===== src/rtl/fir_pkg.sv =====
// Shared types and arithmetic helpers for the FIR output stages.
package fir_pkg;

  // Coefficient symmetry of the FIR core feeding the output stage.
  typedef enum logic [1:0] {
    NONSYM,
    SYM,
    ANTISYM
  } sym_e;

  // Wide signed working type; any realistic filter result plus the rounding
  // constant fits without overflow once sign-extended into it.
  localparam int CALC_W = 64;
  typedef logic signed [CALC_W-1:0] calc_t;

  // Result of a clamp: the value plus whether a limit was applied.
  typedef struct packed {
    calc_t value;
    logic  clamped;
  } sat_t;

  // Bit width needed to index n items; never less than one bit.
  function automatic int width_of(input int n);
    return (n <= 1) ? 1 : $clog2(n);
  endfunction

  // Round half up: add half an output LSB, then drop 'shift' LSBs arithmetically.
  function automatic calc_t round_half_up(input calc_t x, input int shift);
    calc_t half;
    half = calc_t'(1) <<< (shift - 1);
    return (x + half) >>> shift;
  endfunction

  // Clamp a signed value to the range of an out_w-bit two's-complement word.
  function automatic sat_t saturate(input calc_t r, input int out_w);
    calc_t hi;
    calc_t lo;
    sat_t  res;
    hi          = (calc_t'(1) <<< (out_w - 1)) - calc_t'(1);
    lo          = -(calc_t'(1) <<< (out_w - 1));
    res.clamped = 1'b1;
    if (r > hi) begin
      res.value = hi;
    end else if (r < lo) begin
      res.value = lo;
    end else begin
      res.value   = r;
      res.clamped = 1'b0;
    end
    return res;
  endfunction

endpackage


===== src/rtl/fir_sync_fifo.sv =====
// Synchronous FIFO with a registered first-word-fall-through output.
// An entry becomes visible on rd_valid one cycle after it is written; a push
// into a full FIFO is accepted only when a pop frees a slot in the same cycle.
module fir_sync_fifo #(
  parameter int WIDTH = 16,
  parameter int DEPTH = 8
) (
  input  logic                     clk,
  input  logic                     rst,
  input  logic                     push,
  input  logic [WIDTH-1:0]         wdata,
  input  logic                     rd_ready,
  output logic                     rd_valid,
  output logic [WIDTH-1:0]         rd_data,
  output logic [$clog2(DEPTH):0]   level,
  output logic                     drop
);

  localparam int AW = $clog2(DEPTH);
  localparam int LW = AW + 1;

  logic [WIDTH-1:0] mem [DEPTH];
  logic [AW-1:0]    wr_ptr;
  logic [AW-1:0]    rd_ptr;
  logic [AW-1:0]    rd_ptr_next;
  logic [LW-1:0]    count;
  logic [LW-1:0]    count_next;
  logic             pop;
  logic             full;
  logic             accept;
  logic             show;

  // Push/pop decisions and next occupancy from the current state.
  // NOTE: every signal assigned here gets a value on every path (defaults first), otherwise a latch is inferred.
  always_comb begin
    pop         = rd_valid && rd_ready;
    full        = (count == LW'(DEPTH));
    accept      = push && (!full || pop);
    drop        = push && full && !pop;
    rd_ptr_next = pop ? rd_ptr + AW'(1) : rd_ptr;
    count_next  = count;
    case ({accept, pop})
      2'b10:   count_next = count + LW'(1);
      2'b01:   count_next = count - LW'(1);
      default: count_next = count;
    endcase
    // Only entries written before this edge may be presented next cycle.
    show        = (count > LW'(pop));
  end

  // Storage write port.
  // NOTE: the storage array is deliberately not reset; pointers and count define which entries are meaningful, and an unreset array maps onto RAM.
  always_ff @(posedge clk) begin
    if (accept) begin
      mem[wr_ptr] <= wdata;
    end
  end

  // Pointers, occupancy and the registered output word.
  // NOTE: state is updated with non-blocking assignments so every register samples pre-edge values, whatever the statement order.
  always_ff @(posedge clk) begin
    if (!rst) begin
      wr_ptr   <= '0;
      rd_ptr   <= '0;
      count    <= '0;
      rd_valid <= 1'b0;
      rd_data  <= '0;
    end else begin
      if (accept) begin
        wr_ptr <= wr_ptr + AW'(1);
      end
      rd_ptr   <= rd_ptr_next;
      count    <= count_next;
      rd_valid <= show;
      if (show) begin
        rd_data <= mem[rd_ptr_next];
      end
    end
  end

  assign level = count;

endmodule


===== src/rtl/fir_decim_out.sv =====
// FIR output stage: decimate, round half up, saturate, register once, then
// buffer in a FWFT FIFO toward a ready/valid consumer. Sticky flags report
// saturation and samples lost to a full FIFO.
module fir_decim_out
  import fir_pkg::*;
#(
  parameter int INPUT_WIDTH  = 26,
  parameter int OUTPUT_WIDTH = 16,
  parameter int SHIFT        = 10,
  parameter int DECIM        = 4,
  parameter int DECIM_PHASE  = 0,
  parameter int FIFO_DEPTH   = 8
) (
  input  logic                          clk,
  input  logic                          rst,
  input  logic                          valid_in,
  input  logic [INPUT_WIDTH-1:0]        din,
  input  logic                          sync,
  output logic                          m_valid,
  input  logic                          m_ready,
  output logic [OUTPUT_WIDTH-1:0]       m_data,
  output logic [$clog2(FIFO_DEPTH):0]   level,
  output logic                          ovf,
  output logic                          sat,
  input  logic                          flag_clr
);

  localparam int PHASE_W = width_of(DECIM);
  localparam logic [PHASE_W-1:0] LAST_PHASE = PHASE_W'(DECIM - 1);
  localparam logic [PHASE_W-1:0] KEEP_PHASE = PHASE_W'(DECIM_PHASE);
  // After a sync the realigned sample was phase 0, so the next one is phase 1.
  localparam logic [PHASE_W-1:0] SYNC_LOAD  = (DECIM == 1) ? '0 : PHASE_W'(1);

  logic [PHASE_W-1:0]      phase;
  logic [PHASE_W-1:0]      eff_phase;
  logic [PHASE_W-1:0]      phase_next;
  logic                    keep;
  calc_t                   din_ext;
  sat_t                    sat_res;
  logic                    pipe_valid;
  logic [OUTPUT_WIDTH-1:0] pipe_data;
  logic                    fifo_drop;

  assign din_ext = calc_t'($signed(din));
  assign sat_res = saturate(round_half_up(din_ext, SHIFT), OUTPUT_WIDTH);

  // Phase selection: sync forces the current sample to phase 0.
  always_comb begin
    eff_phase  = sync ? '0 : phase;
    keep       = valid_in && (eff_phase == KEEP_PHASE);
    phase_next = phase;
    if (sync) begin
      phase_next = valid_in ? SYNC_LOAD : '0;
    end else if (valid_in) begin
      phase_next = (phase == LAST_PHASE) ? '0 : phase + PHASE_W'(1);
    end
  end

  // Phase counter and the single round/saturate pipeline register.
  always_ff @(posedge clk) begin
    if (!rst) begin
      phase      <= '0;
      pipe_valid <= 1'b0;
      pipe_data  <= '0;
    end else begin
      phase      <= phase_next;
      pipe_valid <= keep;
      if (keep) begin
        pipe_data <= OUTPUT_WIDTH'(sat_res.value);
      end
    end
  end

  // Sticky status flags; a new event in the clear cycle keeps the flag set.
  always_ff @(posedge clk) begin
    if (!rst) begin
      ovf <= 1'b0;
      sat <= 1'b0;
    end else begin
      ovf <= fifo_drop | (ovf & ~flag_clr);
      sat <= (keep & sat_res.clamped) | (sat & ~flag_clr);
    end
  end

  fir_sync_fifo #(
    .WIDTH (OUTPUT_WIDTH),
    .DEPTH (FIFO_DEPTH)
  ) u_fifo (
    .clk      (clk),
    .rst      (rst),
    .push     (pipe_valid),
    .wdata    (pipe_data),
    .rd_ready (m_ready),
    .rd_valid (m_valid),
    .rd_data  (m_data),
    .level    (level),
    .drop     (fifo_drop)
  );

endmodule


===== config.mk =====
export PLATFORM = asap7
export DESIGN_NAME = fir_decim_out
export DESIGN_NICKNAME = d
export VERILOG_FILES = /design/src/rtl/fir_pkg.sv /design/src/rtl/fir_sync_fifo.sv /design/src/rtl/fir_decim_out.sv
export SDC_FILE = /design/constraint.sdc
export NUM_CORES = 1
export LEC_CHECK = 0
export ABC_AREA = 1
export BUFFER_PORTS_ARGS = -buffer_cell BUFx2_ASAP7_75t_R
export CAP_MARGIN = 5
export CORE_MARGIN = 1
export CORE_UTILIZATION = 50
export CORNER = TC
export CTS_CLUSTER_SIZE = 10
export DETAILED_ROUTE_END_ITERATION = 10
export HOLD_SLACK_MARGIN = 5.0
export MAX_ROUTING_LAYER = M5
export PLACE_DENSITY = 0.73
export SLEW_MARGIN = 20
export SYNTH_ARGS = -nofsm -noshare
export SYNTH_HDL_FRONTEND = slang
export SYNTH_HIERARCHICAL = 1
export SYNTH_MINIMUM_KEEP_SIZE = 0
export SYNTH_SLANG_ARGS = --single-unit
export TNS_END_PERCENT = 20

===== constraint.sdc =====
# times in ps, capacitances in fF
create_clock -name clk -period 510 [get_ports clk]
set_input_delay 102 -clock clk [delete_from_list [all_inputs] [get_ports clk]]
set_output_delay 102 -clock clk [all_outputs]
set_load 3 [all_outputs]

# Yosys cells after proc, flatten, opt, wreduce, memory -nomap -nowiden
# Memory sizes are Yosys's and may differ from the RTL's. A register that Yosys moved wholly into a read port is not among the register bits.
# Index checks and enable logic that the tools add are counted.
# W data, S select, Z words.
# classes
addsub	6
magnitude_cmp	3
n_eq_ne	4
muxes	13
bitwise	6
n_reduce_logical	12
# op_table
cell	count
$mux W16	2
$add A26 B11 Y27 const B	1
$gt A17 B16 Y1 const B	1
$lt A17 B16 Y1 const B	1
$mux W2	4
$pmux W4 S2	1
$add A3 B1 Y3 const B	2
$logic_and A1 B1 Y1	5
$mux W1	5
$add A4 B1 Y4 const B	1
$eq A2 B2 Y1 const B	2
$eq A4 B4 Y1 const B	1
$gt A4 B1 Y1	1
$reduce_bool A2 Y1	2
$sub A4 B1 Y4 const B	1
$and A1 B1 Y1	3
$logic_not A1 Y1	3
$mux W3	1
$add A2 B1 Y2 const B	1
$eq A2 B1 Y1 const B	1
$logic_not A2 Y1	1
$or A1 B1 Y1	2
$logic_or A1 B1 Y1	1
$not A1 Y1	1
# word_totals
register_bits	32
mem_bits_rw	128
in_bits	32
memories	1
# mem_list
memory	depth	word_bits	rd	rd_clocked_by_memory_dff	wr	line_no	source
u_fifo.mem	8	16	1	1	1	fir_sync_fifo.sv:22	logic [WIDTH-1:0] mem [DEPTH];

# Longest topological paths before layout
# Gate-level depths: netlist of the first run.
# depth
ltp_word	6
depth_mapped	10
ltp_nobuf	8

# Hierarchy
# The synthesis of the first run kept the hierarchy.
# modules_own_cells
mod	n_inst	cells_per_inst	area_each_um2	seq_area_each_um2
fir_sync_fifo	1	928	119.425	45.198
fir_decim_out	1	180	21.097	6.124

# Least setup slack after synthesis of the first run
# Ideal clock, no wire load.
# synth_timing
kind	in2reg
startpoint	input m_ready
endpoint	register u_fifo.rd_data[6] (read register of u_fifo.mem)
t_arrival_ps	310.5
required_ps	489.2
setup_slack_ps	178.7
cell_stages	8
n_path_buf	1
path_cell_list	INVx1 > NOR3x1 > XOR2x2 > INVx1 > BUFx3 > OAI21x1 > NOR2x1 > OAI21x1
# synth_between
elab_chain_cells	2
word_cells_on_any_way	3
cone_classes	1 x order compare; 1 x mux; 1 x reduce/logical
# synth_lines
item	line_no	source
start, declared	fir_decim_out.sv:20	input logic m_ready,
$logic_and A1 B1 Y1 *	fir_sync_fifo.sv:36	pop = rd_valid && rd_ready;
$gt A4 B1 Y1 or $mux W3 (tied branches)	fir_sync_fifo.sv:48, fir_sync_fifo.sv:40	
end, declared	fir_sync_fifo.sv:14	output logic [WIDTH-1:0] rd_data,
# Every way passes the cells marked *; elsewhere a longest branch is shown, timed or not.
# A chain may end at the register's enable or synchronous reset.

# Worst setup path after layout of the first run
# layout_timing
startpoint	register u_fifo.rd_valid
endpoint	memory u_fifo.mem[2][2]
# layout_between
elab_chain_cells	5
# layout_lines
item	line_no	source
start, declared	fir_sync_fifo.sv:13	output logic rd_valid,
start signal, assigned	fir_sync_fifo.sv:74	rd_valid <= show;
$logic_and A1 B1 Y1	fir_sync_fifo.sv:36	
$logic_or A1 B1 Y1	fir_sync_fifo.sv:38	accept = push && (!full || pop);
$logic_and A1 B1 Y1	fir_sync_fifo.sv:38	
$mux W1	fir_sync_fifo.sv:54	if (accept) begin
$mux W1 (implied by the code)	fir_sync_fifo.sv:55	mem[wr_ptr] <= wdata;
end, declared	fir_sync_fifo.sv:22	
# No other way between the ends.

==> flow_summary.json, run 1 <==
{
  "async_flop_share_pct": 0,
  "die_width_microns": 18.8,
  "grt_setup_unrepaired": "no",
  "dp_hpwl_microns": 1800,
  "syn-cell-area_sq_um": 141,
  "slew_headroom_pct": 32.7,
  "wl_per_cell_microns": 2.17,
  "overflow": 0,
  "ctsHoldBuffers": 0,
  "clock_latency_ps": 87,
  "p_leak_nw": 133,
  "num_rows": 61,
  "synth-seq-cells": 176,
  "ir_worst_vdd_mv": 2.79,
  "synth_top_area_share_pct": 36.5,
  "status": "complete, no violations",
  "port_buffers": 45,
  "synth_ff_type": "DFFHQNx1",
  "drv_slew": 0,
  "wl_m2_microns": 1070,
  "hold_end": "sat",
  "final_common_cell": "OAI21x1",
  "cap_violations": 0,
  "max_freq_mhz": 2570,
  "fp.dieH_microns": 18.8,
  "vias_per_cell": 7.20,
  "vias": 8960,
  "synth.distinct_cells": 31,
  "rr_startpoint": "u_fifo/rd_valid",
  "hp-class": "in2reg",
  "min_period_over_period_pct": 76.2,
  "synthCells": 1108,
  "drt-total-wl_microns": 2690,
  "drtIter0Drc": 113,
  "yosysSeqAreaShare_pct": 36.5,
  "r2r_slack_ps": 122,
  "crit_type": "reg2reg",
  "final_nets": 1142,
  "p_per_area_nw_per_um2": 8220,
  "grt_max_degree": 50,
  "final_cell_mix": "OAI21x1 (190), DFFHQNx1 (176), NAND2x1 (156)",
  "die_area_sq_um": 352,
  "crit_slowest_cell": "DFFHQNx1",
  "max_stage_delay_ps": 85,
  "r2r-end": "u_fifo/mem[2][2]",
  "globalRouteTotalUtil_pct": 12.6,
  "clock-sinks": 176,
  "path_max_fanout": 32,
  "avgSynthCellArea_sq_um": 0.127,
  "finalCriticalPeriod_ps": 388,
  "clockBufferDepth": 2,
  "drtAntennaViolNets": 0,
  "whs_ps": 41.9,
  "coreArea_sq_um": 275,
  "dr_wl_m3_microns": 1430,
  "final_cell_count_no_fill": 1244,
  "first_pass_iters": 4,
  "finalHoldViolCount": 0,
  "worstPathArrival_ps": 465,
  "cts_buffers": 17,
  "post-route-util_pct": 54.3,
  "h-tree-depth": 4,
  "critPathRequiredTime_ps": 586,
  "hold_depth": 3,
  "first_global_vias": 8365,
  "tritoncts": "built",
  "ios": 55,
  "synthToLayoutAreaGrowth_pct": 6.15,
  "final.setup.tns_ps": 0,
  "min_from": "flag_clr",
  "path_clk_slew_ps": 18,
  "finClkSkew_ps": 6.16,
  "final-setup-viol-count": 0,
  "grt_pass1_wl_microns": 4240,
  "m4_length_microns": 144,
  "clockRootBuffer": "BUFx4",
  "dp.cells": 1212,
  "reg2reg_depth": 8,
  "n_antenna_cell": 0,
  "crit_path_end_kind": "flip-flop",
  "synth_nets": 1141,
  "drc": 0,
  "ys_top_cells_by_area": "DFFHQNx1 (37%), OAI21x1 (16%), NAND2x1 (9.7%)",
  "initial_core_util_pct": 51.1,
  "tightest_slew_ps": 215,
  "top_layer": "M5",
  "gp_congestion": 0.577,
  "yosysWarnings": 33,
  "path_cells": "INVx5, AO21x1, OA21x2, NAND2x2, NOR2x1, BUFx3, NAND2x1, OAI21x1",
  "cp-start-kind": "flip-flop",
  "synth_top_area_cell": "DFFHQNx1",
  "power_mw": 1.23,
  "post_cts_resized": 0,
  "drive_gt1_share_pct": 12.8,
  "cts_setup_buffers": 0
}
[stage by stage]
stage,cell area [sq um],worst slack (ps)
6_report,149,122
4_1_cts,149,126
3_3_place_gp,142,101
2_1_floorplan,141,179
5_1_grt,149,107
3_5_place_dp,142,96.9
[layer usage]
metal / track usage, % / vias to the layer above
M2: 21.7 / 4986
M6: - / 0
M1: - / 3609
M4: 1.61 / 59
M7: - / -
M5: 1.97 / 0
M3: 21.3 / 306
[worst max-delay path, delay by kind of cell (launching register included)]
family | cells | cell delay [ps]
compound gates | 3 | 103
simple gates | 3 | 99
flops | 1 | 85
buf+inv | 2 | 73
[final cells by class]
type / instances / area [sq um]
Clock buffer: 22 / 4.87
Clock inverter: 10 / 2.27
Fill cell: 1444 / 126
Inverter: 122 / 5.47
Multi-Input combinational cell: 725 / 76.3
Sequential cell: 176 / 51.3
Tap cell: 122 / 3.56
Timing Repair Buffer: 67 / 5.38
[registers in the layout (all words and copies together) (netlist names)]
register         count
u_fifo/wr_ptr        3
ovf                  1
pipe_data           16
u_fifo/mem         128
phase                2
u_fifo/level         4
pipe_valid           1
u_fifo/rd_data      16
sat                  1
u_fifo/rd_valid      1
u_fifo/rd_ptr        3
[kinds of logic (layout without fill, tap and decap cells)]
logic type / Yosys count / count (layout) / share of synthesized area (%)
xor gates and xnor gates: 8 / 8 / 0.913
adders and majority gates: 1 / 1 / 0.145
buffers and inverters: 207 / 221 / 9.18
AOI/OAI and AO/OA: 385 / 385 / 31.3
and+or+nand+nor: 331 / 331 / 21.9
DFF: 176 / 176 / 36.5
[where the power goes]
part | switching, mW | internal (mW)
clock network | 0.179 | 0.216
registers | 0.0448 | 0.504
logic | 0.173 | 0.108
[cells in the mapped netlist (2+ instances only)]
| cell | number |
|---|---|
| DFFHQNx1 | 176 |
| BUFx3 | 14 |
| OA21x2 | 8 |
| INVx1 | 117 |
| BUFx2 | 57 |
| AOI211x1 | 18 |
| AND2x2 | 6 |
| INVx2 | 4 |
| AO21x1 | 64 |
| NAND3x1 | 7 |
| NAND2x2 | 8 |
| XOR2x2 | 7 |
| NOR2x2 | 4 |
| OR3x1 | 57 |
| NAND2x1 | 156 |
| NOR2x1 | 75 |
| OR2x2 | 2 |
| AOI21x1 | 105 |
| NOR3x1 | 3 |
| BUFx4f | 3 |
| BUFx6f | 10 |
| OAI21x1 | 190 |
| AND3x1 | 9 |
[worst max path at each step]
stage,start,end,slack [ps],cells past startpoint
2_1_floorplan,m_ready,u_fifo/rd_data[6],179,8
3_3_place_gp,m_ready,u_fifo/rd_data[7],101,8
3_5_place_dp,m_ready,u_fifo/rd_data[13],97,8
4_1_cts,u_fifo/rd_valid,u_fifo/mem[2][2],126,8
5_1_grt,u_fifo/rd_valid,u_fifo/mem[2][3],107,8
6_report,u_fifo/rd_valid,u_fifo/mem[2][2],122,8
(Power assumes the default switching activity.)
==> run 2: changes to the inputs <==
- clock period: 510 -> 380 ps (I/O delays scaled with it)
==> run 2 against run 1 <==
Against the previous run:
- final cell count rose by 0.32%
- combinational power increased by 36%
- power increased by 30%
- die area did not move
- clock power rose by 20%
- first-iteration DRC count fell by 0.88%
- critical path depth up 1
- non-clock buffer count grew 6
==> flow_summary.json, run 2 (synthesized netlist as in run 1, its figures left out) <==
{
  "largest_register": "u_fifo/mem",
  "finalWorstSetupSlack_ps": 50.0,
  "p_per_area_nw_per_um2": 10700,
  "final_common_cell": "OAI21x1",
  "path_max_fanout": 18,
  "post_cts_resized": 0,
  "ios": 55,
  "p_leak_nw": 135,
  "ctsHoldBuffers": 0,
  "crit_path_end_kind": "flip-flop",
  "cpMostUsedCell": "NAND2x1",
  "finalHoldViolCount": 0,
  "reg2reg_depth": 9,
  "cap_violations": 0,
  "intPower_mw": 1.08,
  "n_antenna_cell": 0,
  "fill_cells": 1418,
  "drv_slew": 0,
  "r2r_slack_ps": 50,
  "grt_setup_unrepaired": "no",
  "worstPathArrival_ps": 400,
  "max_freq_mhz": 3030,
  "p_clk_share_pct": 29.8,
  "dr_wl_m3_microns": 1390,
  "post-route-util_pct": 54.4,
  "slew_headroom_pct": 54.6,
  "drive_gt1_share_pct": 13.1,
  "final_cell_mix": "OAI21x1 (190), DFFHQNx1 (176), NAND2x1 (156)",
  "drc": 0,
  "die_area_sq_um": 352,
  "final_area_sq_um": 150,
  "globalRouteTotalUtil_pct": 12.5,
  "path_clk_slew_ps": 17,
  "path_cells": "NAND2x1, INVx1, NAND2x1, OA21x2, NAND2x2, NOR2x1, BUFx6f, NAND2x1, OAI21x1",
  "die_width_microns": 18.8,
  "wl_per_cell_microns": 2.15,
  "final.setup.tns_ps": 0,
  "overflow": 0,
  "gp_congestion": 0.612,
  "clockRootBuffer": "BUFx4",
  "p_comb_share_pct": 24.0,
  "top_regs": "u_fifo/mem: 128 flops, pipe_data: 16 flops, u_fifo/rd_data: 16 flops",
  "seqPwrFrac_pct": 46.2,
  "num_rows": 61,
  "r2r-end": "u_fifo/mem[5][10]",
  "final-setup-viol-count": 0,
  "largest_reg_flops": 128,
  "first_global_vias": 8361,
  "drt-total-wl_microns": 2680,
  "clockBufferDepth": 2,
  "cts_buffers": 17,
  "hp-class": "in2reg",
  "critPathRequiredTime_ps": 450,
  "vias": 8964,
  "cts_setup_buffers": 0,
  "pre_cts_ws_ps": 35.9,
  "max_stage_delay_ps": 64,
  "grt_max_degree": 50,
  "finalCriticalPeriod_ps": 330,
  "rr_startpoint": "u_fifo/level[2]",
  "port_buffers": 45,
  "m4_length_microns": 174,
  "vias_per_cell": 7.18,
  "place_area_sq_um": 143,
  "finClkSkew_ps": 6.41,
  "worst-path-buf-inv": 2,
  "cp_top_family": "simple AND/OR/NAND/NOR gates",
  "first_pass_iters": 4,
  "wl_m2_microns": 1050,
  "ir_worst_vdd_mv": 4.51,
  "drtIter0Drc": 112,
  "final_nets": 1148,
  "dp_hpwl_microns": 1830,
  "cp-start-kind": "flip-flop",
  "grt_pass1_wl_microns": 4240,
  "initial_core_util_pct": 51.1,
  "fp.dieH_microns": 18.8,
  "tritoncts": "built",
  "drtAntennaViolNets": 0,
  "clock-sinks": 176,
  "clock_latency_ps": 87,
  "crit_type": "reg2reg",
  "power.switching_mw": 0.519,
  "min_from": "flag_clr",
  "min_period_over_period_pct": 86.8,
  "whs_ps": 17.1,
  "hold_depth": 3,
  "synthToLayoutAreaGrowth_pct": 6.40,
  "hold_end": "sat",
  "sw_frac_of_total_pct": 32.6,
  "h-tree-depth": 4,
  "status": "complete, no violations",
  "tightest_slew_ps": 145,
  "coreArea_sq_um": 275,
  "crit_slowest_cell": "DFFHQNx1"
}
-- run 2: final cells by class --
cell class | count | area [sq um] | share of cell area [%]
repair buffers | 73 | 6.55 | 4.38
inverters | 122 | 5.47 | 3.66
flip-flops and latches | 176 | 51.3 | 34.3
clock buffers | 20 | 4.21 | 2.82
multi-input cells | 725 | 76.3 | 51.0
well taps | 122 | 3.56 | 2.38
clock inverters | 10 | 2.11 | 1.41
-- run 2: worst min-delay path, delay by kind of cell --
family / cells / cell delay, ps
buf+inv: 1 / 15
simple gates: 1 / 17
compound gates: 1 / 8
-- run 2: how the worst max path moves through the flow --
stage	from	to	slack (ps)	depth (start not counted)
floorplan	m_ready	u_fifo/rd_data[6]	75	8
global placement	m_ready	u_fifo/rd_data[2]	39	9
detailed placement	m_ready	u_fifo/rd_data[13]	36	9
CTS	u_fifo/level[2]	u_fifo/mem[5][10]	53	9
global route	u_fifo/level[2]	u_fifo/mem[5][10]	41	9
finish	u_fifo/level[2]	u_fifo/mem[5][10]	50	9
-- run 2: routing by layer --
metal	GRT usage, %	share of wire, %	vias up
M7	-	0	-
M3	20.7	52	370
M5	2.23	2.6	0
M6	-	0	0
M2	21.7	39	4909
M1	-	-	3619
M4	1.81	6.5	66
-- run 2: through the flow --
| stage | power [mW] | instances |
|---|---|---|
| global route | 1.64 | 1248 |
| finish | 1.59 | 1248 |
| global placement | 1.14 | 1218 |
| floorplan | 1.08 | 1108 |
| detailed placement | 1.14 | 1218 |
| CTS | 1.60 | 1248 |
-- run 2: power groups by stage --
stage               clock, mW  sequential, mW  combinational, mW
floorplan                   0           0.748              0.334
global placement            0           0.755              0.381
detailed placement          0           0.757              0.383
CTS                     0.479           0.737              0.384
global route            0.494           0.741              0.403
finish                  0.475           0.737              0.383
==> run 3: changes to the inputs <==
- PLACE_DENSITY: 0.73 -> 0.79
==> run 3 against run 2 <==
Against the previous run:
- highest routed layer unchanged
- power decreased by 0.78%
- final cell count about the same
- design area decreased by 0.53%
- first-iteration DRC count decreased by 1.8%
- setup slack got worse by 18 ps
- largest cell class unchanged
- core utilization decreased by 0.29 points
- via count increased by 0.80%
==> flow_summary.json, run 3 (synthesized netlist as in run 1, its figures left out) <==
{
  "globalRouteTotalUtil_pct": 12.5,
  "finalHoldViolCount": 0,
  "path_max_fanout": 28,
  "worstPathArrival_ps": 425,
  "wl_per_cell_microns": 2.11,
  "h-tree-depth": 4,
  "final_nets": 1147,
  "power_mw": 1.58,
  "intPower_mw": 1.04,
  "final-setup-viol-count": 0,
  "min_period_over_period_pct": 91.6,
  "pre_cts_ws_ps": 22.1,
  "fp.dieH_microns": 18.8,
  "gp_congestion": 0.588,
  "power.switching_mw": 0.542,
  "first_pass_iters": 3,
  "cap_violations": 0,
  "grt_setup_unrepaired": "no",
  "tritoncts": "built",
  "ctsHoldBuffers": 0,
  "drtAntennaViolNets": 0,
  "post_cts_resized": 0,
  "status": "complete, no violations",
  "p_leak_nw": 134,
  "largest_reg_flops": 128,
  "cts_buffers": 17,
  "cp-start-kind": "flip-flop",
  "seqPwrFrac_pct": 46.6,
  "cts_setup_buffers": 0,
  "num_rows": 61,
  "largest_register": "u_fifo/mem",
  "synthToLayoutAreaGrowth_pct": 5.84,
  "finalCriticalPeriod_ps": 348,
  "rr_startpoint": "u_fifo/rd_valid",
  "final_cell_count_no_fill": 1249,
  "path_clk_slew_ps": 21,
  "place_area_sq_um": 143,
  "crit_start": "u_fifo/rd_valid",
  "drc": 0,
  "clockRootBuffer": "BUFx4",
  "ir_worst_vdd_mv": 4.84,
  "clockBufferDepth": 2,
  "grt_pass1_wl_microns": 4280,
  "final_area_sq_um": 149,
  "die_width_microns": 18.8,
  "grt_max_degree": 50,
  "hp-class": "in2reg",
  "p_comb_share_pct": 24.1,
  "reg2reg_depth": 8,
  "dp.cells": 1217,
  "max_freq_mhz": 2870,
  "first_global_vias": 8477,
  "final_common_cell": "OAI21x1",
  "die_area_sq_um": 352,
  "whs_ps": 12.9,
  "drtIter0Drc": 110,
  "vias_per_cell": 7.23,
  "r2r-end": "u_fifo/mem[3][3]",
  "port_buffers": 45,
  "p_clk_share_pct": 29.3,
  "finClkSkew_ps": 6.67,
  "endpoint": "u_fifo/mem[3][3]",
  "tightest_slew_ps": 178,
  "vias": 9036,
  "drv_slew": 0,
  "overflow": 0,
  "n_antenna_cell": 0,
  "dp_hpwl_microns": 1820,
  "r2r_slack_ps": 32,
  "sw_frac_of_total_pct": 34.2,
  "drt-total-wl_microns": 2640,
  "clock_latency_ps": 87,
  "slew_headroom_pct": 44.4,
  "final.setup.tns_ps": 0,
  "finalWorstSetupSlack_ps": 32.1,
  "crit_type": "reg2reg",
  "initial_core_util_pct": 51.1,
  "drive_gt1_share_pct": 13.2,
  "clock-sinks": 176,
  "crit_path_end_kind": "flip-flop",
  "top_regs": "u_fifo/mem: 128 flops, pipe_data: 16 flops, u_fifo/rd_data: 16 flops",
  "coreArea_sq_um": 275,
  "p_per_area_nw_per_um2": 10600,
  "post-route-util_pct": 54.1,
  "ios": 55,
  "critPathRequiredTime_ps": 457,
  "final_cell_mix": "OAI21x1 (190), DFFHQNx1 (176), NAND2x1 (156)"
}
run 3: routing by layer:
metal	wire length (microns)	global-route usage, %	vias to the layer above	share of wire (%)
M7	0	-	-	0
M6	0	-	0	0
M5	52	1.99	0	2.0
M4	192	1.78	59	7.3
M3	1430	21.4	392	54
M2	968	21.0	4966	37
M1	-	-	3619	-
run 3: how the worst min path moves through the flow:
stage / from / to / cells after the start
floorplan: u_fifo/mem[5][9] / u_fifo/mem[5][9] / 1
global placement: u_fifo/mem[6][11] / u_fifo/mem[6][11] / 1
detailed placement: u_fifo/mem[6][0] / u_fifo/mem[6][0] / 1
CTS: flag_clr / sat / 3
global route: flag_clr / sat / 3
finish: flag_clr / sat / 3
run 3: power groups by stage:
stage                     clock (mW)  combinational, mW  sequential (mW)
after floorplan                    0              0.334            0.748
after global placement             0              0.378            0.756
after detailed placement           0              0.381            0.758
after CTS                      0.465              0.382            0.737
after global routing           0.482              0.402            0.741
final                          0.463              0.382            0.737
run 3: critical path, stage by stage (launching register included):
cell and delay, ps:
DFFHQNx1 85, INVx5 19, AO21x1 31, OA21x2 37, NAND2x2 34, NOR2x1 39, BUFx6f 44, NAND2x1 25
OAI21x1 14
run 3: cell type report:
class	count	area, sq um
timing repair buffer	72	6.28
clock inverter	14	2.32
clock buffer	18	3.48
sequential	176	51.3
inverter	122	5.47
multi-input combinational	725	76.3
fill	1386	126
tap	122	3.56
